## config.mk

```make
export PLATFORM = asap7
export DESIGN_NAME = lcd_frame_sequencer
export DESIGN_NICKNAME = d
export VERILOG_FILES = /design/src/rtl/watch_pkg.sv /design/src/rtl/lcd_frame_sequencer.sv
export SDC_FILE = /design/constraint.sdc
export NUM_CORES = 1
export LEC_CHECK = 0
export ABC_AREA = 1
export BUFFER_PORTS_ARGS = -buffer_cell BUFx2_ASAP7_75t_R
export CAP_MARGIN = 20
export CORE_MARGIN = 1.2
export CORE_UTILIZATION = 56
export CORNER = TC
export DETAILED_ROUTE_END_ITERATION = 8
export GPL_ROUTABILITY_DRIVEN = 0
export GPL_TIMING_DRIVEN = 0
export PLACE_DENSITY = 0.82
export SLEW_MARGIN = 40
export SYNTH_ARGS = -nofsm -noshare
export SYNTH_HDL_FRONTEND = slang
export SYNTH_SLANG_ARGS = --single-unit
export TNS_END_PERCENT = 30
```

## constraint.sdc

```tcl
# times in ps, capacitances in fF
create_clock -name clk -period 285 [get_ports clk]
set_input_delay 42.75 -clock clk [delete_from_list [all_inputs] [get_ports clk]]
set_output_delay 42.75 -clock clk [all_outputs]
set_load 3 [all_outputs]
```

## src/rtl/watch_pkg.sv

```systemverilog
// Shared watch definitions: LCD command bytes, mode encoding and the
// frame sequencer state type.
package watch_pkg;

    localparam logic [7:0] LCD_CMD_LINE1 = 8'h80;
    localparam logic [7:0] LCD_CMD_LINE2 = 8'hC0;
    localparam logic [7:0] LCD_CMD_CLEAR = 8'h01;

    localparam logic [1:0] MODE_WATCH     = 2'd0;
    localparam logic [1:0] MODE_SET       = 2'd1;
    localparam logic [1:0] MODE_STOPWATCH = 2'd2;
    localparam logic [1:0] MODE_ALARM     = 2'd3;

    typedef enum logic [2:0] {
        ST_IDLE,
        ST_CMD,
        ST_FETCH,
        ST_SEND,
        ST_DONE,
        ST_GAP
    } seq_state_e;

endpackage

```

## src/rtl/lcd_frame_sequencer.sv

```systemverilog
// Sweeps the 32 LCD character cells of the selected mode into the LCD driver,
// framing each line with a DDRAM address command. Option: LCD_SEQ_CLEAR_ON_MODE_EN.
module lcd_frame_sequencer
    import watch_pkg::*;
#(
    parameter int NUM_MODES = 4,
    parameter int CHAR_LAT  = 1,
    parameter int FRAME_GAP = 1000
) (
    input  logic                         clk,
    input  logic                         rst,
    input  logic                         mode_next,
    input  logic [8*NUM_MODES-1:0]       char_bus,
    input  logic                         lcd_ready,
    output logic [4:0]                   index,
    output logic [$clog2(NUM_MODES)-1:0] mode,
    output logic                         lcd_valid,
    output logic                         lcd_rs,
    output logic [7:0]                   lcd_data,
    output logic                         frame_done
);

    localparam int MODE_W = $clog2(NUM_MODES);
    localparam logic [1:0]        LAT_LAST  = 2'(CHAR_LAT - 1);
    localparam logic [15:0]       GAP_LAST  = 16'(FRAME_GAP - 1);
    localparam logic [MODE_W-1:0] MODE_LAST = MODE_W'(NUM_MODES - 1);

`ifdef LCD_SEQ_CLEAR_ON_MODE_EN
    localparam bit CLEAR_EN = 1'b1;
`else
    localparam bit CLEAR_EN = 1'b0;
`endif

    seq_state_e  state;
    seq_state_e  state_nxt;
    logic [1:0]  lat_cnt;
    logic [15:0] gap_cnt;
    logic [7:0]  char_q;
    logic        pending;
    logic        clear_q;
    logic        xfer;

    assign xfer = lcd_valid && lcd_ready;

    // NOTE: every register here uses <= so all updates see pre-edge values;
    // blocking assignments would make the result depend on statement order.
    always_ff @(posedge clk) begin
        if (rst) begin
            state   <= ST_IDLE;
            index   <= '0;
            mode    <= '0;
            lat_cnt <= '0;
            gap_cnt <= '0;
            char_q  <= '0;
            pending <= 1'b0;
            clear_q <= 1'b0;
        end else begin
            state <= state_nxt;
            // A pulse landing in DONE itself survives into the next frame.
            pending <= (state == ST_DONE) ? mode_next : (pending | mode_next);
            case (state)
                ST_CMD: begin
                    if (xfer) clear_q <= 1'b0;
                end
                ST_FETCH: begin
                    if (lat_cnt == LAT_LAST) begin
                        lat_cnt <= '0;
                        char_q  <= char_bus[{mode, 3'b000} +: 8];
                    end else begin
                        lat_cnt <= lat_cnt + 2'd1;
                    end
                end
                ST_SEND: begin
                    if (xfer && index != 5'd31) index <= index + 5'd1;
                end
                ST_DONE: begin
                    index   <= '0;
                    gap_cnt <= '0;
                    if (pending) begin
                        mode    <= (mode == MODE_LAST) ? '0 : mode + 1'b1;
                        clear_q <= CLEAR_EN;
                    end
                end
                ST_GAP: begin
                    gap_cnt <= gap_cnt + 16'd1;
                end
                default: ;
            endcase
        end
    end

    // NOTE: every output gets a default before the case so no path leaves a
    // signal unassigned, which would otherwise infer a latch.
    always_comb begin
        state_nxt  = state;
        lcd_valid  = 1'b0;
        lcd_rs     = 1'b0;
        lcd_data   = 8'h00;
        frame_done = 1'b0;
        case (state)
            ST_IDLE: state_nxt = ST_CMD;
            ST_CMD: begin
                lcd_valid = 1'b1;
                if (clear_q)       lcd_data = LCD_CMD_CLEAR;
                else if (index[4]) lcd_data = LCD_CMD_LINE2;
                else               lcd_data = LCD_CMD_LINE1;
                // The clear command is followed by the line-1 address in CMD.
                if (lcd_ready && !clear_q) state_nxt = ST_FETCH;
            end
            ST_FETCH: begin
                if (lat_cnt == LAT_LAST) state_nxt = ST_SEND;
            end
            ST_SEND: begin
                lcd_valid = 1'b1;
                lcd_rs    = 1'b1;
                lcd_data  = char_q;
                if (lcd_ready) begin
                    if (index == 5'd31)      state_nxt = ST_DONE;
                    else if (index == 5'd15) state_nxt = ST_CMD;
                    else                     state_nxt = ST_FETCH;
                end
            end
            ST_DONE: begin
                frame_done = 1'b1;
                state_nxt  = (FRAME_GAP == 0) ? ST_CMD : ST_GAP;
            end
            ST_GAP: begin
                if (gap_cnt == GAP_LAST) state_nxt = ST_CMD;
            end
            default: state_nxt = ST_IDLE;
        endcase
    end

endmodule

```

## Word level (Yosys, flattened, before mapping)

Cells that the tools add are included.
Widths: inputs -> output; s select.

| cells by class | value |
|---|---|
| $add $sub $neg | 4 |
| bitwise gates (word level) | 1 |
| muxes and demuxes | 22 |
| equality and inequality tests | 17 |
| reduce and logical (&&, ||, !) cells | 15 |
| shift-type cells | 1 |

Operators by type and width:

| operator | count |
|---|---|
| $pmux 16 s2 | 1 |
| $shiftx 32x6->8 | 1 |
| $pmux 3 s6 | 1 |
| $add 16x1->16 const B | 1 |
| $eq 16x10->1 const B | 1 |
| $pmux 8 s2 | 1 |
| $mux 3 | 5 |
| $ne 2x2->1 const B | 7 |
| $pmux 5 s2 | 1 |
| $mux 8 | 1 |
| $mux 7 | 1 |
| $eq 3x2->1 const B | 2 |
| $eq 3x3->1 const B | 2 |
| $mux 1 | 6 |
| $mux 2 | 3 |
| $reduce_and 2->1 | 3 |
| $reduce_bool 2->1 | 3 |
| $add 5x1->5 const B | 1 |
| $eq 5x4->1 const B | 1 |
| $eq 5x5->1 const B | 1 |
| $mux 5 | 1 |
| $ne 5x5->1 const B | 1 |
| $add 2x1->2 const B | 2 |
| $reduce_and 4->1 | 1 |
| 10 further kinds | 12 |

| word-level totals | value |
|---|---|
| output and inout port bits | 18 |
| flip-flop bits (word level) | 38 |
| input port bits | 36 |

## Depth between registers and ports, before layout

Gate-level depths: netlist (run 1).

| depth | value |
|---|---|
| depth after elaboration | 7 |
| gate-level depth with buffers | 9 |
| mapped depth without buffers | 8 |

## Least setup slack after synthesis (run 1)

No wires, ideal clock.

| timing | value |
|---|---|
| path type | flip-flop to flip-flop |
| start | register state[1] |
| end | register char_q[1] |
| stages on the path, launching flop included | 8 |
| clock period less this slack | 263.8 ps |
| required time | 263.8 ps |
| buffers on the path | 0 |
| slack | 21.2 ps |
| arrival time | 242.6 ps |
| cells stage by stage | DFFHQNx1 -> INVx3 -> AND3x2 -> INVx2 -> NOR2x2 -> INVx2 -> AO21x1 -> AOI21x1 |

| on the way | value |
|---|---|
| word-level cells in the longest chain between the ends | 2 |

RTL lines:

| what | line | RTL |
|---|---|---|
| from (decl) | lcd_frame_sequencer.sv:34 | `seq_state_e state;` |
| from (signal assigned) | lcd_frame_sequencer.sv:58 | `state <= state_nxt;` |
| $eq 3x2->1 | lcd_frame_sequencer.sv:61 | `case (state)` |
| $reduce_and 2->1 (no line) | -- |  |
| to (signal assigned) | lcd_frame_sequencer.sv:68 | `char_q <= char_bus[{mode, 3'b000} +: 8];` |
| to (decl) | lcd_frame_sequencer.sv:38 | `logic [7:0] char_q;` |

Every way passes these cells.
A chain may end at the register's enable or synchronous reset.

## Worst setup path after layout (run 1)

| timing | value |
|---|---|
| start | register state[1] |
| end | output lcd_data[6] |

| on the way | value |
|---|---|
| word-level cells in the longest chain between the ends | 2 |
| elaborated cells between the ends (all ways) | 3 |
| those cells by class | eq/ne: 2; mux: 1 |

RTL lines:

| what | line | RTL |
|---|---|---|
| $eq 3x2->1 or $eq 3x1->1 (tied branches) | lcd_frame_sequencer.sv:100 | `case (state)` |
| $pmux 8 s2 * | lcd_frame_sequencer.sv:100 |  |
| to (decl) | lcd_frame_sequencer.sv:19 | `output logic [7:0] lcd_data,` |

Every way passes the cells marked *; elsewhere a longest branch is shown, timed or not.

==> impl_metrics.json, run 1 <==
{
  "synth-seq-area-share": 0.297,
  "crit_path_end_kind": "output port",
  "setup_viol": 0,
  "dr_total_vias": 2786,
  "ys.flop_type": "DFFHQNx1",
  "status": "finished clean",
  "ff2ff_path_depth": 8,
  "path_depth": 5,
  "grt_pass1_vias": 2634,
  "cp_slowest_cell": "DFFHQNx2",
  "dieArea_sq_um": 109,
  "hold_buffers": 0,
  "finalCriticalPeriod_ps": 279,
  "yosys-top-cells-area": "DFFHQNx1 30%, NOR2x1 11%, OA21x2 11%, NAND2x1 7.5%, AOI21x1 7.1%",
  "row_count": 29,
  "synth-seq-cells": 37,
  "initial_core_util": 0.580,
  "postRouteAntennaNets": 0,
  "dpl.cell_count": 424,
  "synth_nets": 349,
  "worst_setup_path_start_kind": "flop",
  "wl_um": 668,
  "syn_area_per_cell_sq_um": 0.116,
  "viasPerCell": 6.22,
  "worstPathArrival_ps": 236,
  "path_cells": "INVx4 -> AND3x1 -> BUFx3 -> AO22x1 -> BUFx2",
  "max_freq_mhz": 3590,
  "drive_gt1_frac": 0.400,
  "wl_m4_um": 76,
  "fin_crit_sh": 0.978,
  "hold_violations": 0,
  "synthesis.area_sq_um": 36.3,
  "track_usage": 0.0746,
  "syn_to_final_growth_pct": 21.7,
  "n_fill_cell": 327,
  "clkLatencyLatePin_ps": 54,
  "die_w_um": 10.4,
  "grt_pass1_wl_mm": 1.10,
  "cts_sinks": 37,
  "hold_path_depth": 2,
  "drc": 0,
  "powerDensity_mw_per_mm2": 6720,
  "coreArea_sq_um": 62.6,
  "synth_top_area_frac": 0.297,
  "htreeDepth": 2,
  "critPathRequiredTime_ps": 242,
  "die_h_um": 10.4,
  "clk_pin_slew_worst_paths_ps": 35,
  "maxSlewViolCount": 0,
  "clockRootBuffer": "BUFx2",
  "slew_headroom": 0.802,
  "clock_skew_ps": 5.85,
  "crit_buf_inv": 3,
  "p_leak_nw": 41.3,
  "wl_per_cell_um": 1.49,
  "cts_buffer_depth": 2,
  "grt.overflow.total": 0,
  "fin_total_pwr_uw": 297,
  "dr_wl_m3_um": 288,
  "drtPass1Iterations": 4,
  "vdd_ir_drop_max_v": 0.00264,
  "tightestPinTransition_ps": 63.3,
  "path_max_fanout": 4,
  "n_antenna_cell": 0,
  "m2Wirelength_um": 264,
  "yosys.area.top_type": "DFFHQNx1",
  "syn_inst": 313,
  "cts_tree": "done",
  "io_pins": 54,
  "max_cap_viol_count": 0,
  "grt_max_degree": 13,
  "hold_path.class": "input pin to flop",
  "io_buffers": 53,
  "first_iter_violations": 40,
  "critPathKind": "flop to output port",
  "dpl.hpwl_um": 542,
  "yosysWarnings": 1,
  "cts_buffers": 5,
  "ys_types": 28,
  "finalNonFillerCells": 448,
  "num-nets-final": 425,
  "async_flop_share": 0,
  "slowest_delay_ps": 74,
  "path_delay_family": "flip-flops"
}
==> flip-flops by register name, summed over array words and instances, names as in the netlist <==
register / count
index: 5
char_q: 8
state: 3
gap_cnt: 16
lat_cnt: 2
pending: 1
mode: 2
==> stage by stage <==
stage	setup TNS (ps)	area [sq um]	worst slack [ps]	hold WS (ps)	util
6_report	0	44.1	6.24	7.12	0.705
5_1_grt	-0.933	44.1	-0.568	3.11	0.705
4_1_cts	-9.22	42.8	-9.22	5.86	0.684
3_5_place_dp	0	41.8	0.506	54.4	0.668
3_3_place_gp	-0.540	41.8	-0.248	53.8	0.668
2_1_floorplan	0	36.3	21.2	51.8	-
==> what timing repair did <==
item	CTS	global route
pin swaps	0	2
setup buffers	2	14
setup endpoints to repair	13	11
endpoints found under the hold margin	0	0
gates resized for setup	3	4
==> layer usage <==
metal	vias to the layer above	share of wire	GRT usage
M3	160	0.43	0.131
M5	0	0.057	0.0326
M2	1424	0.40	0.170
M7	-	0	0
M4	35	0.11	0.0347
M6	0	0	0
M1	1167	-	-
==> cell families (layout without fill, tap and decap cells) <==
| logic type | count (synthesis) | count (layout) | share of synthesized area |
|---|---|---|---|
| AO/OA/AOI/OAI | 95 | 95 | 0.281 |
| XOR/XNOR | 3 | 3 | 0.0133 |
| buffers and inverters | 57 | 134 | 0.0828 |
| flip-flops | 37 | 37 | 0.297 |
| AND/OR/NAND/NOR | 121 | 121 | 0.326 |
==> final cells by class <==
type / instances / area (sq um) / share of cell area
Clock inverter: 2 / 0.146 / 0.00330
Sequential cell: 37 / 10.8 / 0.245
Multi-Input combinational cell: 219 / 22.6 / 0.512
Tap cell: 58 / 1.69 / 0.0383
Timing Repair Buffer: 69 / 5.26 / 0.119
Inverter: 48 / 2.30 / 0.0522
Buffer: 9 / 0.758 / 0.0172
Clock buffer: 6 / 0.569 / 0.0129
==> where the power goes <==
part	leakage [nW]	switching (mW)	internal [mW]	total, mW
sequential	8.20	0.00254	0.158	0.161
clock	0.801	0.0531	0.0355	0.0886
combinational	32.3	0.0245	0.0230	0.0475
total	41.3	0.0802	0.216	0.297
==> worst reg2reg max path: cells and delay by family (launching register included) <==
kind	cells	stage delay, ps
AND/OR/NAND/NOR	6	132
buffers and inverters	2	57
flip-flops	1	74
==> layout by cell type, fill, tap and decap left out, drive strengths merged, types with 2 or more instances in the layout <==
| cell type | synthesis | layout |
|---|---|---|
| XOR2 | 3 | 3 |
| OA211 | 2 | 2 |
| OA21 | 39 | 39 |
| AO21 | 16 | 16 |
| INV | 48 | 50 |
| AND3 | 17 | 17 |
| BUF | 9 | 84 |
| AO22 | 2 | 2 |
| AOI211 | 2 | 2 |
| NAND2 | 33 | 33 |
| AOI21 | 22 | 22 |
| OAI21 | 12 | 12 |
| DFFHQN | 37 | 37 |
| NOR3 | 6 | 6 |
| NAND3 | 5 | 5 |
| NOR2 | 49 | 49 |
| OR3 | 4 | 4 |
| AND2 | 5 | 5 |
==> cells in the mapped netlist, types with 3 or more instances <==
cell type  count
OAI21x1       12
INVx1         41
AO21x1        16
INVx3          4
AOI21x1       22
OA21x2        39
NOR2x1        47
OR3x1          4
NAND3x1        4
AND3x2         3
INVx2          3
AND3x1        14
BUFx2          7
AND2x2         5
DFFHQNx1      37
XOR2x2         3
NAND2x1       31
NOR3x1         6
==> worst paths after layout <==
check	startpoint	to	slack, ps
worst min-delay path	mode_next	pending	7
worst max register to register	state[1]	gap_cnt[14]	11
worst max-delay path	state[1]	lcd_data[6]	6
worst min register to register	gap_cnt[9]	gap_cnt[9]	52
Power figures use the tool's default switching activity.
==> run 2: changes to the inputs <==
--- a/config.mk
+++ b/config.mk
@@ -9,12 +9,10 @@
 export BUFFER_PORTS_ARGS = -buffer_cell BUFx2_ASAP7_75t_R
 export CAP_MARGIN = 20
 export CORE_MARGIN = 1.2
-export CORE_UTILIZATION = 56
+export CORE_UTILIZATION = 35
 export CORNER = TC
 export DETAILED_ROUTE_END_ITERATION = 8
 export GPL_ROUTABILITY_DRIVEN = 0
-export GPL_TIMING_DRIVEN = 0
-export PLACE_DENSITY = 0.82
 export SLEW_MARGIN = 40
 export SYNTH_ARGS = -nofsm -noshare
 export SYNTH_HDL_FRONTEND = slang
==> run 2 against run 1 <==
  * Global-route usage decreased by 1.7 points
  * Power rose by 2.6%
  * Sequential power about the same
  * Largest power group unchanged
  * Via count is 3.3% lower
  * Routed wire length is 11% higher
  * Die area rose by 45%
  * Cell count is 1.3% higher
  * Highest routed layer unchanged
==> impl_metrics.json, run 2 (same netlist as run 1, synthesis figures left out) <==
{
  "hold_violations": 0,
  "io_pins": 54,
  "clockRootBuffer": "BUFx2",
  "syn_to_final_growth_pct": 21.1,
  "powerDensity_mw_per_mm2": 6930,
  "wl_um": 740,
  "fin_crit_sh": 0.976,
  "dr_total_vias": 2693,
  "p_leak_nw": 40.4,
  "wl_per_cell_um": 1.63,
  "die_w_um": 12.6,
  "crit_path_end_kind": "output port",
  "coreArea_sq_um": 101,
  "mostFrequentLayoutCells": "57 x BUFx2, 46 x NOR2x1, 40 x INVx1",
  "io_buffers": 53,
  "grt_pass1_vias": 2670,
  "critPathRequiredTime_ps": 242,
  "hold_ws_ps": 5.56,
  "worstPathArrival_ps": 235,
  "largest_register_ffs": 16,
  "max_freq_mhz": 3590,
  "fin_ws_ps": 6.81,
  "slew_headroom": 0.623,
  "cts_buffers": 5,
  "final.setup.tns_ps": 0,
  "hold_path_depth": 2,
  "clock_skew_ps": 4.36,
  "viasPerCell": 5.93,
  "initial_core_util": 0.360,
  "postRouteAntennaNets": 0,
  "ff2ff_path_depth": 9,
  "drc": 0,
  "tightestPinTransition_ps": 121,
  "grt_pass1_wl_mm": 1.20,
  "reg_top3": "gap_cnt: 16 flops, char_q: 8 flops, index: 5 flops",
  "row_count": 37,
  "grt_setup_unrepaired": "yes",
  "worst_setup_path_start_kind": "flop",
  "regMostFlops": "gap_cnt",
  "maxSlewViolCount": 0,
  "setup_viol": 0,
  "n_antenna_cell": 0,
  "max_cap_viol_count": 0,
  "track_usage": 0.0577,
  "drive_gt1_frac": 0.382,
  "pre_cts_ws_ps": 28.0,
  "layout_commonest_cell": "BUFx2",
  "dpl.hpwl_um": 592,
  "drtPass1Iterations": 2,
  "clk_pin_slew_worst_paths_ps": 36,
  "die_h_um": 12.6,
  "critPathKind": "flop to output port",
  "vdd_ir_drop_max_v": 0.00348,
  "status": "finished clean",
  "num-nets-final": 415,
  "clkLatencyLatePin_ps": 54,
  "finalCriticalPeriod_ps": 278,
  "hold_path.class": "input pin to flop",
  "grt.overflow.total": 0,
  "path_max_fanout": 7,
  "grt_max_degree": 19,
  "first_iter_violations": 41,
  "cts_sinks": 37,
  "htreeDepth": 2,
  "cts_buffer_depth": 2,
  "cts_tree": "done",
  "dieArea_sq_um": 158
}
==> run 2: cell types whose count changed in the layout (fill, tap and decap cells not counted) <==
cell / previous run / this run
BUFx2: 64 / 57
BUFx3: 18 / 14
BUFx4f: 0 / 2
INVx3: 5 / 3
AND3x1: 14 / 13
AND3x2: 3 / 4
BUFx6f: 1 / 2
INVx1: 39 / 40
INVx2: 5 / 4
NOR2x1: 45 / 46
NOR2x2: 4 / 3
==> run 2: where the power goes <==
| part | internal, mW | leakage [nW] | switching, mW |
|---|---|---|---|
| registers | 0.158 | 8.20 | 0.00286 |
| logic | 0.0219 | 31.3 | 0.0240 |
| clock network | 0.0451 | 0.921 | 0.0524 |
==> run 2: cell type report <==
cell class / instances / area, sq um
Fill cell: 556 / 57.0
Multi-Input combinational cell: 219 / 22.6
Sequential cell: 37 / 10.8
Timing Repair Buffer: 68 / 5.31
Inverter: 48 / 2.29
Tap cell: 74 / 2.16
Clock buffer: 8 / 0.802
==> run 2: timing repair <==
| action | in CTS | in global routing |
|---|---|---|
| hold buffers | 0 | 0 |
| setup endpoints to repair | 9 | 11 |
| resized for setup | 0 | 6 |
| setup buffers | 1 | 6 |
| pin swaps | 0 | 7 |
==> run 2: worst paths after layout <==
kind | end | startpoint | slack (ps)
max | frame_done | state[1] | 7
min | pending | mode_next | 6
max reg2reg | gap_cnt[7] | state[1] | 7
min reg2reg | gap_cnt[9] | gap_cnt[9] | 54
==> run 2: through the flow <==
| stage | cell area, sq um | total power, mW | std cells | util |
|---|---|---|---|---|
| 6_report | 43.9 | 0.304 | 454 | 0.435 |
| 5_1_grt | 43.9 | 0.313 | 454 | 0.435 |
| 4_1_cts | 43.1 | 0.303 | 448 | 0.428 |
| 3_5_place_dp | 42.3 | 0.210 | 439 | 0.419 |
| 3_3_place_gp | 42.3 | 0.210 | 439 | 0.419 |
| 2_1_floorplan | 36.3 | 0.196 | 313 | - |
==> run 2: worst max-delay path: stages, from the launching register on <==
cell      delay (ps)
DFFHQNx2          79
BUFx6f            27
NAND2x2           23
NOR2x2            23
BUFx3             26
==> run 2: layer usage <==
metal  vias to the layer above  share of wire  global-route usage  wire length, um
M7                           -              0                   0                0
M6                           0              0                   0                0
M5                           0          0.045              0.0225               33
M4                          34          0.058              0.0204               43
M3                         106           0.48               0.112              353
M2                        1406           0.42               0.127              310
M1                        1147              -                   -                -
==> run 3: changes to the inputs <==
--- a/config.mk
+++ b/config.mk
@@ -7,7 +7,7 @@
 export LEC_CHECK = 0
 export ABC_AREA = 1
 export BUFFER_PORTS_ARGS = -buffer_cell BUFx2_ASAP7_75t_R
-export CAP_MARGIN = 20
+export CAP_MARGIN = 10
 export CORE_MARGIN = 1.2
 export CORE_UTILIZATION = 35
 export CORNER = TC
==> constraint.sdc (replaced) <==
# times in ps, capacitances in fF
create_clock -name clk -period 280 [get_ports clk]
set_input_delay 56 -clock clk [delete_from_list [all_inputs] [get_ports clk]]
set_output_delay 56 -clock clk [all_outputs]
set_load 3 [all_outputs]
==> run 3 against run 2 <==
  * Non-clock buffer count increased by 1
  * Setup slack worse by 8.1 ps
  * Global-route usage down 0.10 points
  * Sequential share of layout area about the same
  * Via count increased by 2.6%
  * Register-to-register slack improved by 15 ps
  * Routed wire length down 2.4%
  * Critical path depth unchanged
  * Die area unchanged
  * The flow now finishes with violations (negative setup slack)
  * Sequential power hardly changed
  * Clock-buffer cell count down 1
  * Cell count unchanged
==> impl_metrics.json, run 3 (same netlist as run 1, synthesis figures left out) <==
{
  "fin_ws_ps": -1.24,
  "pre_cts_ws_ps": 23.4,
  "drive_gt1_frac": 0.384,
  "powerDensity_mw_per_mm2": 6610,
  "tightestPinTransition_ps": 66.6,
  "slowest_delay_ps": 80,
  "critPathRequiredTime_ps": 224,
  "crit_buf_inv": 2,
  "path_delay_family": "flip-flops",
  "cts_sinks": 37,
  "coreArea_sq_um": 101,
  "postRouteAntennaNets": 0,
  "track_usage": 0.0567,
  "worst_setup_path_start_kind": "flop",
  "grt_pass1_vias": 2607,
  "crit_path_end_kind": "output port",
  "drtPass1Iterations": 2,
  "reg_top3": "gap_cnt: 16 flops, char_q: 8 flops, index: 5 flops",
  "cp_slowest_cell": "DFFHQNx2",
  "dr_total_vias": 2764,
  "hold_ws_ps": 21.0,
  "initial_core_util": 0.360,
  "n_fill_cell": 530,
  "grt.overflow.total": 0,
  "mostFrequentLayoutCells": "54 x BUFx2, 46 x NOR2x1, 40 x INVx1",
  "clockRootBuffer": "BUFx2",
  "finalCriticalPeriod_ps": 281,
  "grt_max_degree": 19,
  "vdd_ir_drop_max_v": 0.00190,
  "regMostFlops": "gap_cnt",
  "setup_viol": 1,
  "htreeDepth": 2,
  "path_max_fanout": 4,
  "max_freq_mhz": 3560,
  "largest_register_ffs": 16,
  "dieArea_sq_um": 158,
  "hold_path.class": "input pin to flop",
  "die_w_um": 12.6,
  "hold_buffers": 0,
  "cts_buffers": 5,
  "die_h_um": 12.6,
  "syn_to_final_growth_pct": 21.0,
  "grt_setup_unrepaired": "yes",
  "first_iter_violations": 64,
  "grt_pass1_wl_mm": 1.20,
  "dpl.hpwl_um": 580,
  "n_antenna_cell": 0,
  "io_buffers": 53,
  "fin_crit_sh": 1.00,
  "cts_buffer_depth": 2,
  "final.setup.tns_ps": -1.24,
  "violations": "negative setup slack",
  "viasPerCell": 6.09,
  "hold_violations": 0,
  "path_cells": "INVx3 -> AND3x4 -> AO22x2 -> BUFx6f",
  "wl_per_cell_um": 1.59,
  "slew_headroom": 0.792,
  "clk_pin_slew_worst_paths_ps": 33,
  "cts_tree": "done",
  "num-nets-final": 416,
  "clock_skew_ps": 5.89,
  "critPathKind": "flop to output port",
  "layout_commonest_cell": "BUFx2",
  "io_pins": 54,
  "worstPathArrival_ps": 225,
  "clkLatencyLatePin_ps": 54,
  "drc": 0,
  "wl_um": 722,
  "p_leak_nw": 40.7,
  "row_count": 37,
  "status": "finished, violations left",
  "maxSlewViolCount": 0,
  "max_cap_viol_count": 0
}
run 3: timing repair:
action,CTS,global route
setup buffers,4,3
cloned,0,0
gates resized for setup,8,5
pin swaps,1,1
setup endpoints to repair,11,10
run 3: power breakdown:
part / leakage [nW] / switching (mW) / total [mW] / internal (mW)
Clock: 0.546 / 0.0516 / 0.0798 / 0.0282
Combinational: 31.9 / 0.0242 / 0.0464 / 0.0222
Sequential: 8.20 / 0.00278 / 0.164 / 0.161
run 3: cell type report:
type	instances	area, sq um	share of cell area
Multi-Input combinational cell	219	22.7	0.517
Sequential cell	37	10.8	0.246
Timing Repair Buffer	69	5.42	0.124
Inverter	48	2.27	0.0518
Tap cell	74	2.16	0.0492
Clock buffer	7	0.554	0.0126
run 3: worst paths after layout:
check        startpoint     endpoint  slack (ps)  cells after the start
max            state[1]  lcd_data[6]          -1                      4
min           mode_next      pending          21                      2
max reg2reg    state[1]   gap_cnt[9]          22                      8
min reg2reg  gap_cnt[9]   gap_cnt[9]          54                      1
run 3: stage by stage:
stage                     utilization  cells  power (mW)  cell area, sq um
final                           0.435    454       0.290              43.9
after global routing            0.435    454       0.299              43.9
after CTS                       0.433    452       0.291              43.6
after detailed placement        0.421    441       0.215              42.4
after global placement          0.421    441       0.214              42.4
after floorplan                     -    313       0.199              36.3
run 3: metal layers:
metal | wire length (um) | part of all wire | up-vias | track usage
M1 | - | - | 1148 | -
M2 | 322 | 0.45 | 1451 | 0.135
M3 | 311 | 0.43 | 124 | 0.101
M4 | 46 | 0.064 | 41 | 0.0177
M5 | 40 | 0.055 | 0 | 0.0253
M6 | 0 | 0 | 0 | 0
M7 | 0 | 0 | - | 0
